[src/rtl/lc2k_control.sv]
// Multicycle LC2K sequencer: fetches over a req/ready memory port, decodes, owns
// the 8x32 register file and PC, and drives a combinational ALU in the EXEC state.
module lc2k_control #(
  parameter int unsigned            ADDR_WIDTH = 16,
  parameter logic [ADDR_WIDTH-1:0] RESET_PC   = '0
) (
  input  logic                  clk,
  input  logic                  rst_n,
  output logic                  memReq,
  output logic                  memWrite,
  output logic [ADDR_WIDTH-1:0] memAddr,
  output logic [31:0]           memWData,
  input  logic [31:0]           memRData,
  input  logic                  memReady,
  output logic [31:0]           aluValA,
  output logic [31:0]           aluValB,
  output logic [1:0]            CONTROL_OPERATION,
  input  logic [31:0]           aluResult,
  input  logic                  CONTROL_BEQ,
  output logic [ADDR_WIDTH-1:0] pc,
  output logic                  halted,
  output logic [31:0]           instrCount
);

  typedef enum logic [2:0] {
    StFetch, StDecode, StExec, StMem, StWb, StRetire, StHalt
  } state_e;

  localparam logic [2:0] OpAdd  = 3'd0;
  localparam logic [2:0] OpNor  = 3'd1;
  localparam logic [2:0] OpLw   = 3'd2;
  localparam logic [2:0] OpSw   = 3'd3;
  localparam logic [2:0] OpBeq  = 3'd4;
  localparam logic [2:0] OpJalr = 3'd5;
  localparam logic [2:0] OpHalt = 3'd6;

  localparam logic [1:0] AluAdd = 2'd0;
  localparam logic [1:0] AluNor = 2'd1;
  localparam logic [1:0] AluEq  = 2'd2;

  state_e                  state_q, state_d;
  logic [ADDR_WIDTH-1:0]   pc_q, pc_d;
  logic [31:0]             ir_q, ir_d;
  logic [31:0]             ra_q, ra_d;
  logic [31:0]             rb_q, rb_d;
  logic [31:0]             alu_res_q, alu_res_d;
  logic [31:0]             mdr_q, mdr_d;
  logic                    pc_done_q, pc_done_d;
  logic [31:0]             cnt_q, cnt_d;
  logic                    mem_req_q, mem_req_d;
  logic                    mem_write_q, mem_write_d;
  logic [ADDR_WIDTH-1:0]   mem_addr_q, mem_addr_d;
  logic [31:0]             mem_wdata_q, mem_wdata_d;
  logic [31:0]             alu_a_q, alu_a_d;
  logic [31:0]             alu_b_q, alu_b_d;
  logic [1:0]              alu_op_q, alu_op_d;
  logic [31:0]             regs_q [8];

  logic                    rf_we;
  logic [2:0]              rf_waddr;
  logic [31:0]             rf_wdata;

  logic [2:0]              opcode;
  logic [2:0]              reg_a;
  logic [2:0]              reg_b;
  logic [31:0]             sext_off;
  logic [ADDR_WIDTH-1:0]   off_a;
  logic [ADDR_WIDTH-1:0]   pc_inc;
  logic                    unused_bits;

  assign opcode   = ir_q[24:22];
  assign reg_a    = ir_q[21:19];
  assign reg_b    = ir_q[18:16];
  assign sext_off = {{16{ir_q[15]}}, ir_q[15:0]};
  assign off_a    = sext_off[ADDR_WIDTH-1:0];
  assign pc_inc   = pc_q + ADDR_WIDTH'(1);

  // Upper instruction bits are don't-care; only the low rA bits feed the jalr target.
  assign unused_bits = ^{ir_q[31:25], ra_q};

  assign memReq            = mem_req_q;
  assign memWrite          = mem_write_q;
  assign memAddr           = mem_addr_q;
  assign memWData          = mem_wdata_q;
  assign aluValA           = alu_a_q;
  assign aluValB           = alu_b_q;
  assign CONTROL_OPERATION = alu_op_q;
  assign pc                = pc_q;
  assign halted            = (state_q == StHalt);
  assign instrCount        = cnt_q;

  // State, datapath registers and register file; all outputs are registered.
  always_ff @(posedge clk) begin
    if (!rst_n) begin
      state_q     <= StFetch;
      pc_q        <= RESET_PC;
      ir_q        <= '0;
      ra_q        <= '0;
      rb_q        <= '0;
      alu_res_q   <= '0;
      mdr_q       <= '0;
      pc_done_q   <= 1'b0;
      cnt_q       <= '0;
      mem_req_q   <= 1'b0;
      mem_write_q <= 1'b0;
      mem_addr_q  <= RESET_PC;
      mem_wdata_q <= '0;
      alu_a_q     <= '0;
      alu_b_q     <= '0;
      alu_op_q    <= AluAdd;
      for (int i = 0; i < 8; i++) regs_q[i] <= '0;
    end else begin
      state_q     <= state_d;
      pc_q        <= pc_d;
      ir_q        <= ir_d;
      ra_q        <= ra_d;
      rb_q        <= rb_d;
      alu_res_q   <= alu_res_d;
      mdr_q       <= mdr_d;
      pc_done_q   <= pc_done_d;
      cnt_q       <= cnt_d;
      mem_req_q   <= mem_req_d;
      mem_write_q <= mem_write_d;
      mem_addr_q  <= mem_addr_d;
      mem_wdata_q <= mem_wdata_d;
      alu_a_q     <= alu_a_d;
      alu_b_q     <= alu_b_d;
      alu_op_q    <= alu_op_d;
      if (rf_we) regs_q[rf_waddr] <= rf_wdata;
    end
  end

  // Next-state logic; memory and ALU outputs are set up for the state being entered.
  always_comb begin
    state_d     = state_q;
    pc_d        = pc_q;
    ir_d        = ir_q;
    ra_d        = ra_q;
    rb_d        = rb_q;
    alu_res_d   = alu_res_q;
    mdr_d       = mdr_q;
    pc_done_d   = pc_done_q;
    cnt_d       = cnt_q;
    mem_req_d   = mem_req_q;
    mem_write_d = mem_write_q;
    mem_addr_d  = mem_addr_q;
    mem_wdata_d = mem_wdata_q;
    alu_a_d     = alu_a_q;
    alu_b_d     = alu_b_q;
    alu_op_d    = alu_op_q;
    rf_we       = 1'b0;
    rf_waddr    = ir_q[2:0];
    rf_wdata    = alu_res_q;

    case (state_q)
      StFetch: begin
        // Right after reset the request is not yet up; raise it before accepting ready.
        if (mem_req_q && memReady) begin
          ir_d      = memRData;
          mem_req_d = 1'b0;
          state_d   = StDecode;
        end else begin
          mem_req_d   = 1'b1;
          mem_write_d = 1'b0;
          mem_addr_d  = pc_q;
        end
      end
      StDecode: begin
        ra_d      = regs_q[reg_a];
        rb_d      = regs_q[reg_b];
        pc_done_d = 1'b0;
        alu_a_d   = regs_q[reg_a];
        alu_b_d   = regs_q[reg_b];
        case (opcode)
          OpAdd: begin alu_op_d = AluAdd; state_d = StExec; end
          OpNor: begin alu_op_d = AluNor; state_d = StExec; end
          OpLw, OpSw: begin
            alu_b_d  = sext_off;
            alu_op_d = AluAdd;
            state_d  = StExec;
          end
          OpBeq: begin alu_op_d = AluEq; state_d = StExec; end
          OpJalr: state_d = StWb;
          OpHalt: begin
            cnt_d   = cnt_q + 32'd1;
            state_d = StHalt;
          end
          default: state_d = StRetire;
        endcase
      end
      StExec: begin
        alu_res_d = aluResult;
        case (opcode)
          OpLw, OpSw: begin
            mem_req_d   = 1'b1;
            mem_addr_d  = aluResult[ADDR_WIDTH-1:0];
            mem_write_d = (opcode == OpSw);
            mem_wdata_d = rb_q;
            state_d     = StMem;
          end
          OpBeq: begin
            pc_d      = CONTROL_BEQ ? (pc_inc + off_a) : pc_inc;
            pc_done_d = 1'b1;
            state_d   = StRetire;
          end
          default: state_d = StWb;
        endcase
      end
      StMem: begin
        if (memReady) begin
          mem_req_d   = 1'b0;
          mem_write_d = 1'b0;
          mdr_d       = memRData;
          state_d     = (opcode == OpLw) ? StWb : StRetire;
        end
      end
      StWb: begin
        rf_we = 1'b1;
        case (opcode)
          OpLw: begin
            rf_waddr = reg_b;
            rf_wdata = mdr_q;
          end
          OpJalr: begin
            // ra_q was captured before this write, so regA==regB jumps to the old value.
            rf_waddr  = reg_b;
            rf_wdata  = 32'(pc_inc);
            pc_d      = ra_q[ADDR_WIDTH-1:0];
            pc_done_d = 1'b1;
          end
          default: begin
            rf_waddr = ir_q[2:0];
            rf_wdata = alu_res_q;
          end
        endcase
        state_d = StRetire;
      end
      StRetire: begin
        if (!pc_done_q) pc_d = pc_inc;
        cnt_d       = cnt_q + 32'd1;
        mem_req_d   = 1'b1;
        mem_write_d = 1'b0;
        mem_addr_d  = pc_d;
        state_d     = StFetch;
      end
      StHalt: state_d = StHalt;
      default: state_d = StFetch;
    endcase
  end

endmodule

[config.mk]
export PLATFORM = asap7
export DESIGN_NAME = lc2k_control
export DESIGN_NICKNAME = d
export VERILOG_FILES = /design/src/rtl/lc2k_control.sv
export SDC_FILE = /design/constraint.sdc
export NUM_CORES = 1
export LEC_CHECK = 0
export BUFFER_PORTS_ARGS = -buffer_cell BUFx3_ASAP7_75t_R
export CAP_MARGIN = 20
export CORE_MARGIN = 2
export CORE_UTILIZATION = 60
export CORNER = WC
export DETAILED_ROUTE_END_ITERATION = 16
export PLACE_DENSITY = 0.81
export SETUP_SLACK_MARGIN = 10.0
export SLEW_MARGIN = 0
export SYNTH_ARGS = -nofsm -noshare
export SYNTH_HDL_FRONTEND = slang
export SYNTH_SLANG_ARGS = --single-unit
[constraint.sdc]
# times in ps, capacitances in fF
create_clock -name clk -period 895 [get_ports clk]
set_input_delay 134.25 -clock clk [delete_from_list [all_inputs] [get_ports clk]]
set_output_delay 134.25 -clock clk [all_outputs]
set_load 1 [all_outputs]
==> results_dict.tcl, run 1 <==
set metrics [dict create \
    status "complete, but fails checks" \
    violations "slew limit" \
    ys_types 38 \
    ctsResizeCount 0 \
    place.gp.congestion 0.6285 \
    power_density_mw_per_mm2 4241 \
    rsz0062_at_grt "no" \
    synth.yosys.seq_area_share_pct 36.42 \
    dp_slack_ps 70.87 \
    overflow 0 \
    dp_hpwl_um 7733 \
    clk_pin_slew_ps 27 \
    ys.warnings.count 1 \
    synth_area_um2 438.7 \
    port_buffers 232 \
    initial_utilization_pct 60.91 \
    route.detailed.wl_per_inst_um 2.927 \
    m3WireLength_um 5314 \
    final.setup.tns_ps 0 \
    worst_path_most_repeated_cell "OR3x1" \
    syn_inst 3753 \
    num_vias 33494 \
    antenna_cells 0 \
    path_depth 10 \
    detail-route-antenna-nets 0 \
    slew_headroom_pct -9.576 \
    whs_path_depth 2 \
    synth_fp_nets 3823 \
    die_x_um 31.04 \
    cts-root-buf "BUFx8" \
    clock-skew-final_ps 18.76 \
    tightest_slew_ps 350.6 \
    via_per_inst 8.679 \
    period_minus_slack_ps 832.8 \
    worst_hold_path_type "in2reg" \
    drv_slew 61 \
    max_freq_mhz 1201 \
    hold_buffers 0 \
    min_period_over_period_pct 93.05 \
    power_leakage_nw 6507 \
    design.core.area_um2 720.3 \
    worst-path-buf-inv 0 \
    cts_max_level 1 \
    cts.sinks 548 \
    m2_length_um 3766 \
    cts_setup_buffers 0 \
    drtIter0Drc 1375 \
    peakVddDrop_mv 3.113 \
    firstDrtPassIters 5 \
    synth_area_per_cell_um2 0.1169 \
    drc 0 \
    async_flop_share_pct 0 \
    routed_wl_um 11290 \
    grt_max_degree 134 \
    worst_ep_arrival_time_ps 956 \
    criticalPathCategory "reg2reg" \
    crit_family "simple AND/OR/NAND/NOR gates" \
    critPathSlowestCell "DFFHQNx1" \
    fin_ws_ps 62.21 \
    hold_viol 0 \
    fin_nets 3659 \
    rows 99 \
    grt_pass1_vias 27934 \
    route.m4.wl_um 1944 \
    clock_path_buffers 3 \
    track_usage_pct 13.31 \
    maxCapViolations 0 \
    grt_first_pass_wirelength_um 16450 \
    cp_cell_sequence "OR4x1 -> OR4x1 -> OR5x1 -> OR5x1 -> OR3x1 -> OR3x1 -> OR3x1 -> OR4x1 -> OR3x1 -> AOI21x1" \
    clk_latency_ps 152 \
    cts_buffers 30 \
    drive_above_1_share_pct 28.88 \
    ys_ff_latch 548 \
    start_kind "register" \
    die_h_um 31.04 \
    cts_tree "done" \
    die_area_um2 963.5 \
    max_stage_delay_ps 106 \
    io_pins 233 \
    power_w 0.001907 \
    required_ps 1018 \
    reg2regPathDepth 10 \
    synth_ff_type "DFFHQNx1" \
    critPathCaptureType "register" \
    syn_to_final_growth_pct 2.486 \
    crit_path_max_fanout 8 \
    whs_ps 27.95 \
    setup_viol_count_final 0 \
]
## worst paths after layout
kind,start,to,slack [ps]
max,instrCount[1],instrCount[31],62
min reg2reg,aluValB[7],aluValB[7],89
max reg2reg,instrCount[1],instrCount[31],62
min,memRData[27],mdr_q[27],28
## flip-flops by register name, summed over array words and instances, names as in the netlist, 32 cells and up, named ones only
name and flops:
instrCount 32, mdr_q 32, alu_res_q 32, aluValB 32, memWData 32, regs_q 256
rb_q 32, aluValA 32
## layout make-up
type | count | area, um2
flip-flops and latches | 548 | 159.9
inverters | 491 | 21.55
repair buffers | 307 | 27.37
well taps | 248 | 7.232
clock buffers | 46 | 12.16
clock inverters | 8 | 0.6415
fillers | 3680 | 270.6
multi-input cells | 2211 | 220.8
## power breakdown
part / switching [W] / leakage, nW / total (W) / internal [W]
Combinational: 0.000377 / 4830 / 0.000711 / 0.000330
Sequential: 0.0000642 / 1400 / 0.000768 / 0.000702
Clock: 0.000200 / 270 / 0.000428 / 0.000227
Total: 0.000641 / 6510 / 0.00191 / 0.00126
## cell families after synthesis
group	Yosys count	synth area share (%)
flops	548	36.42
simple gates	1066	21.45
xor+xnor	45	1.648
buf+inv	994	13.26
fa+ha+maj	11	0.3622
compound gates	1089	26.85
## cell usage in the layout, fill, tap and decap left out, types with 42 or more instances in the layout
cell type / Yosys / final
OAI21x1: 47 / 47
AND3x1: 327 / 327
DFFHQNx1: 548 / 542
AO221x1: 51 / 51
BUFx2: 501 / 45
OA21x2: 42 / 42
BUFx3: 2 / 243
AO21x1: 426 / 426
OA211x2: 463 / 463
NAND2x1: 402 / 402
INVx1: 491 / 486
OR3x1: 184 / 184
AND2x2: 71 / 71
## worst register-to-register path, delay by kind of cell (launching register included)
kind               cells  stage delay, ps
and+or+nand+nor        9             682
DFF                    1             106
AOI/OAI and AO/OA      1              18
## routing by layer
metal  share of wire, %  GRT usage, %
M2                   33         32.10
M3                   47         26.52
M4                   17         4.343
M5                  2.3         1.825
M6               0.0089             0
M7                0.018             0
## cells in the mapped netlist (2+ instances only)
library cell | instances | share of area (%)
NAND3x1 | 4 | 0.15
AO221x1 | 51 | 1.7
OA31x2 | 5 | 0.25
AND4x1 | 5 | 0.12
BUFx2 | 501 | 8.3
AO21x1 | 426 | 8.5
AOI211x1 | 16 | 0.64
OAI22x1 | 6 | 0.20
AND2x2 | 71 | 1.4
INVx1 | 491 | 4.9
DFFHQNx1 | 548 | 36
OAI21x1 | 47 | 1.2
FAx1 | 2 | 0.093
OR3x1 | 184 | 3.7
OR4x1 | 12 | 0.28
MAJx2 | 9 | 0.27
AO32x1 | 5 | 0.13
OA21x2 | 42 | 0.98
AND3x1 | 327 | 6.5
XNOR2x2 | 34 | 1.2
BUFx3 | 2 | 0.040
OA22x2 | 10 | 0.33
AOI21x1 | 12 | 0.32
NOR3x1 | 3 | 0.11
OA211x2 | 463 | 12
XOR2x2 | 10 | 0.37
NOR2x1 | 30 | 0.60
OR5x1 | 3 | 0.080
NAND2x1 | 402 | 8.0
OR2x2 | 24 | 0.48
## metrics by stage
| step | std cells | instance area (um2) | utilization [%] |
|---|---|---|---|
| floorplan | 3753 | 438.7 | - |
| global placement | 3805 | 436.8 | 60.65 |
| detailed placement | 3805 | 436.8 | 60.65 |
| CTS | 3859 | 449.6 | 62.43 |
| global route | 3859 | 449.6 | 62.43 |
| finish | 3859 | 449.6 | 62.43 |
Power figures use the tool's default switching activity.
==> run 2: changes to the inputs <==
CORE_UTILIZATION = 61   (was 60)
CTS_CLUSTER_DIAMETER = 10   (was not set)
PLACE_DENSITY = 0.82   (was 0.81)
SKIP_CTS_REPAIR_TIMING = 1   (was not set)
==> run 2 against run 1 <==
  * The flow now finishes without violations
  * Total power grew 0.73%
  * Non-clock buffer count shrank 1
  * Maximum frequency shrank 0.20%
  * Die area shrank 1.4%
  * Final cell count is essentially flat
  * Worst setup slack lost 1.6 ps
  * Via count grew 0.27%
  * Critical endpoint unchanged
  * Sequential cell count is the same
  * Critical path type unchanged
==> results_dict.tcl, run 2 (synthesis gave the netlist of run 1 again) <==
set metrics [dict create \
    m2_length_um 3814 \
    min_from "memRData[5]" \
    pwr-share-clk_pct 22.9 \
    rsz0062_at_grt "no" \
    power_leakage_nw 6512 \
    clock_path_buffers 3 \
    firstDrtPassIters 7 \
    antenna_cells 0 \
    grt_max_degree 126 \
    rows 98 \
    clock-skew-final_ps 20.25 \
    die_h_um 30.82 \
    design.core.area_um2 707.3 \
    peakVddDrop_mv 3.289 \
    max_freq_mhz 1198 \
    timing.critical_path.from "instrCount[1]" \
    drv_slew 0 \
    fin_area_um2 450.5 \
    clk_pin_slew_ps 30 \
    routed_wl_um 11540 \
    multi_input_area_um2 220.8 \
    grt_pass1_vias 28082 \
    die_area_um2 949.7 \
    port_buffers 232 \
    route.detailed.wl_per_inst_um 2.990 \
    critPathCaptureType "register" \
    m3WireLength_um 5357 \
    regArea_um2 159.9 \
    cts_buffers 31 \
    track_usage_pct 13.67 \
    clk_latency_ps 155 \
    post-route-util_pct 63.70 \
    reg2regPathDepth 10 \
    placed_area_um2 436.6 \
    cts_max_level 1 \
    cts.sinks 548 \
    switching_share_pct 33.95 \
    dp_hpwl_um 7646 \
    cts-root-buf "BUFx8" \
    start_kind "register" \
    num_vias 33583 \
    r2r_setup_slack_ps 61 \
    hold_viol 0 \
    final_common_cell "DFFHQNx1" \
    maxCapViolations 0 \
    setup_viol_count_final 0 \
    fillers 3812 \
    whs_ps 27.34 \
    place.gp.congestion 0.6281 \
    fin_nets 3659 \
    largest_reg_flops 256 \
    power.internal_w 0.001262 \
    worst_ep_arrival_time_ps 956 \
    criticalPathCategory "reg2reg" \
    most-common-layout-cells "542 x DFFHQNx1, 486 x INVx1, 463 x OA211x2, 426 x AO21x1, 402 x NAND2x1" \
    p_sw_w 0.0006521 \
    slew_headroom_pct 4.976 \
    route.m4.wl_um 2002 \
    overflow 0 \
    period_minus_slack_ps 834.4 \
    grt_first_pass_wirelength_um 16670 \
    combPwrFrac_pct 37.1 \
    power_w 0.001921 \
    largest-register "regs_q" \
    tightest_slew_ps 304.1 \
    drtIter0Drc 1202 \
    power_frac_seq_pct 40.0 \
    whs_path_depth 2 \
    worstHoldEndpoint "mdr_q[5]" \
    syn_to_final_growth_pct 2.685 \
    drc 0 \
    crit_path_max_fanout 8 \
    drive_above_1_share_pct 28.90 \
    initial_utilization_pct 62.03 \
    timing.rr.start "instrCount[1]" \
    detail-route-antenna-nets 0 \
    die_x_um 30.82 \
    final.setup.tns_ps 0 \
    io_pins 233 \
    status "finished, final reports clean" \
    via_per_inst 8.705 \
    rr_endpoint "instrCount[31]" \
    required_ps 1017 \
    power_density_mw_per_mm2 4264 \
    cts_tree "done" \
    min_period_over_period_pct 93.23 \
    worst_hold_path_type "in2reg" \
]
run 2: changes by cell type in the layout (fill, tap and decap cells not counted):
cell / previous run / this run
BUFx10: 5 / 3
BUFx2: 45 / 47
BUFx24: 2 / 3
BUFx3: 243 / 239
BUFx4f: 4 / 5
BUFx5: 12 / 10
BUFx6f: 10 / 11
CKINVDCx8: 0 / 3
INVx6: 0 / 1
run 2: worst max path at each step:
stage / slack, ps / endpoint
2_1_floorplan: 72 / instrCount[31]
3_3_place_gp: 76 / instrCount[31]
3_5_place_dp: 72 / instrCount[31]
4_1_cts: 62 / instrCount[31]
5_1_grt: 43 / instrCount[31]
6_report: 61 / instrCount[31]
run 2: power groups by stage:
stage | logic, W | registers [W] | clock network [W]
after floorplan | 0.000618 | 0.000758 | 0
after global placement | 0.000696 | 0.000787 | 0
after detailed placement | 0.000701 | 0.000787 | 0
after CTS | 0.000703 | 0.000767 | 0.000439
after global routing | 0.000739 | 0.000771 | 0.000455
final | 0.000712 | 0.000768 | 0.000440
run 2: critical path, stage by stage, from the launching register on:
cell and delay, ps:
DFFHQNx1 106, OR4x1 64, OR4x1 67, OR5x1 93, OR5x1 86, OR3x1 65, OR3x1 80, OR3x1 84
OR4x1 84, OR3x1 53, AOI21x1 19
run 2: layout make-up:
class | instances | area share (%)
Inverter | 491 | 4.783
Clock buffer | 44 | 2.699
Timing Repair Buffer | 306 | 6.042
Multi-Input combinational cell | 2211 | 49.00
Tap cell | 246 | 1.592
Sequential cell | 548 | 35.50
Clock inverter | 12 | 0.3819
run 2: per-layer routing:
metal  part of all wire (%)  global-route usage (%)  vias up
M7                        0                       0        -
M4                       17                   4.813      291
M2                       33                   32.28    17931
M1                        -                       -    12236
M3                       46                   27.01     3117
M6                    0.095                  0.1198        0
M5                      3.1                   2.549        8
run 2: metrics by stage:
step | std cells | worst slack [ps]
finish | 3858 | 60.58
global route | 3858 | 43.37
CTS | 3858 | 61.97
detailed placement | 3802 | 72.48
global placement | 3802 | 76.00
floorplan | 3753 | 71.83
==> run 3: changes to the inputs <==
CORE_UTILIZATION = 50   (was 61)
PLACE_DENSITY = 0.7   (was 0.82)
==> run 3 against run 2 <==
  * Non-clock buffer count up 7
  * Sequential share of layout area decreased by 0.065 points
  * Die area is 19% higher
==> results_dict.tcl, run 3 (synthesis gave the netlist of run 1 again) <==
set metrics [dict create \
    min_from "memRData[25]" \
    syn_to_final_growth_pct 2.874 \
    drv_slew 0 \
    maxCapViolations 0 \
    required_ps 1016 \
    regArea_um2 159.9 \
    period_minus_slack_ps 833.6 \
    r2r_setup_slack_ps 61 \
    cp_cell_sequence "OR4x1 -> OR4x1 -> OR5x1 -> OR5x1 -> OR3x1 -> OR3x1 -> OR3x1 -> OR4x1 -> OR3x1 -> AOI21x1" \
    route.detailed.wl_per_inst_um 3.038 \
    largest-register "regs_q" \
    firstDrtPassIters 5 \
    via_per_inst 8.516 \
    drc 0 \
    power_leakage_nw 6510 \
    power_density_mw_per_mm2 4250 \
    overflow 0 \
    clk_pin_slew_ps 27 \
    final.setup.tns_ps 0 \
    port_buffers 232 \
    die_x_um 33.62 \
    io_pins 233 \
    worstHoldEndpoint "mdr_q[25]" \
    clk_latency_ps 153 \
    grt_pass1_vias 27147 \
    final_common_cell "DFFHQNx1" \
    clock_path_buffers 3 \
    fillers 4560 \
    peakVddDrop_mv 1.818 \
    max_freq_mhz 1200 \
    hold_viol 0 \
    cts-root-buf "BUFx8" \
    min_period_over_period_pct 93.14 \
    cts_buffers 31 \
    track_usage_pct 11.96 \
    die_area_mm2 0.001130 \
    status "finished, final reports clean" \
    worst_path_most_repeated_cell "OR3x1" \
    most-common-layout-cells "542 x DFFHQNx1, 486 x INVx1, 463 x OA211x2, 426 x AO21x1, 402 x NAND2x1" \
    grt_max_degree 107 \
    place.gp.congestion 0.5869 \
    largest_reg_flops 256 \
    fin_nets 3666 \
    grt_first_pass_wirelength_um 16860 \
    initial_utilization_pct 50.47 \
    reg2regPathDepth 10 \
    crit_path_max_fanout 8 \
    cts_tree "done" \
    antenna_cells 0 \
    clock-skew-final_ps 18.96 \
    slew_headroom_pct 1.082 \
    dp_hpwl_um 7885 \
    criticalPathCategory "reg2reg" \
    die_h_um 33.62 \
    worst_ep_arrival_time_ps 954 \
    routed_wl_um 11830 \
    worst_hold_path_type "in2reg" \
    max_stage_delay_ps 106 \
    cts_max_level 1 \
    tightest_slew_ps 316.5 \
    rsz0062_at_grt "no" \
    design.core.area_um2 869.3 \
    timing.rr.start "instrCount[1]" \
    detail-route-antenna-nets 0 \
    critPathSlowestCell "DFFHQNx1" \
    cts.sinks 548 \
    multi_input_area_um2 220.8 \
    setup_viol_count_final 0 \
    drtIter0Drc 1109 \
    rows 109 \
    rr_endpoint "instrCount[31]" \
    critPathCaptureType "register" \
    whs_path_depth 2 \
    num_vias 33152 \
    drive_above_1_share_pct 29.06 \
    power_w 0.001918 \
    start_kind "register" \
]
## run 3: cell types whose count changed in the layout (fill, tap and decap cells not counted), sizes merged
cell     previous run  this run
BUF               350       361
CKINVDC             3         2
INV               500       498
## run 3: worst max path at each step
stage	startpoint	to
floorplan	instrCount[1]	instrCount[31]
CTS	instrCount[1]	instrCount[31]
detailed placement	instrCount[1]	instrCount[31]
finish	instrCount[1]	instrCount[31]
global route	instrCount[1]	instrCount[31]
global placement	instrCount[1]	instrCount[31]
## run 3: per-stage QoR
step | instances | setup slack (ps) | utilization, % | hold slack, ps | area [um2]
2_1_floorplan | 3753 | 71.83 | - | 82.47 | 438.7
3_3_place_gp | 3836 | 78.17 | 50.36 | 85.47 | 437.8
3_5_place_dp | 3836 | 75.42 | 50.36 | 85.32 | 437.8
4_1_cts | 3893 | 65.93 | 51.92 | 22.09 | 451.3
5_1_grt | 3893 | 42.81 | 51.92 | 19.40 | 451.3
6_report | 3893 | 61.39 | 51.92 | 27.43 | 451.3
## run 3: area by class of cell
class,instances,area share (%)
clock buffer,48,2.697
tap,273,1.764
clock inverter,9,0.3069
timing repair buffer,313,6.109
inverter,491,4.778
sequential,548,35.43
multi-input combinational,2211,48.91
## run 3: per-layer routing
metal  routed length (um)  part of all wire, %  track usage, %  vias up
M1                      -                    -               -    12251
M2                   4377                   37           29.87    17996
M3                   5436                   46           23.29     2664
M4                   1731                   15           3.309      237
M5                    276                  2.3           1.733        4
M6                      2                0.017               0        0
M7                      0                    0               0        -
## run 3: power breakdown
part / switching, W / internal (W)
clock: 0.000207 / 0.000228
sequential: 0.0000610 / 0.000702
combinational: 0.000382 / 0.000331
total: 0.000650 / 0.00126
## run 3: critical path, delay by kind of cell (launching register included)
kind / cells / cell delay [ps]
AO/OA/AOI/OAI: 1 / 18
flip-flops: 1 / 106
AND/OR/NAND/NOR: 9 / 676
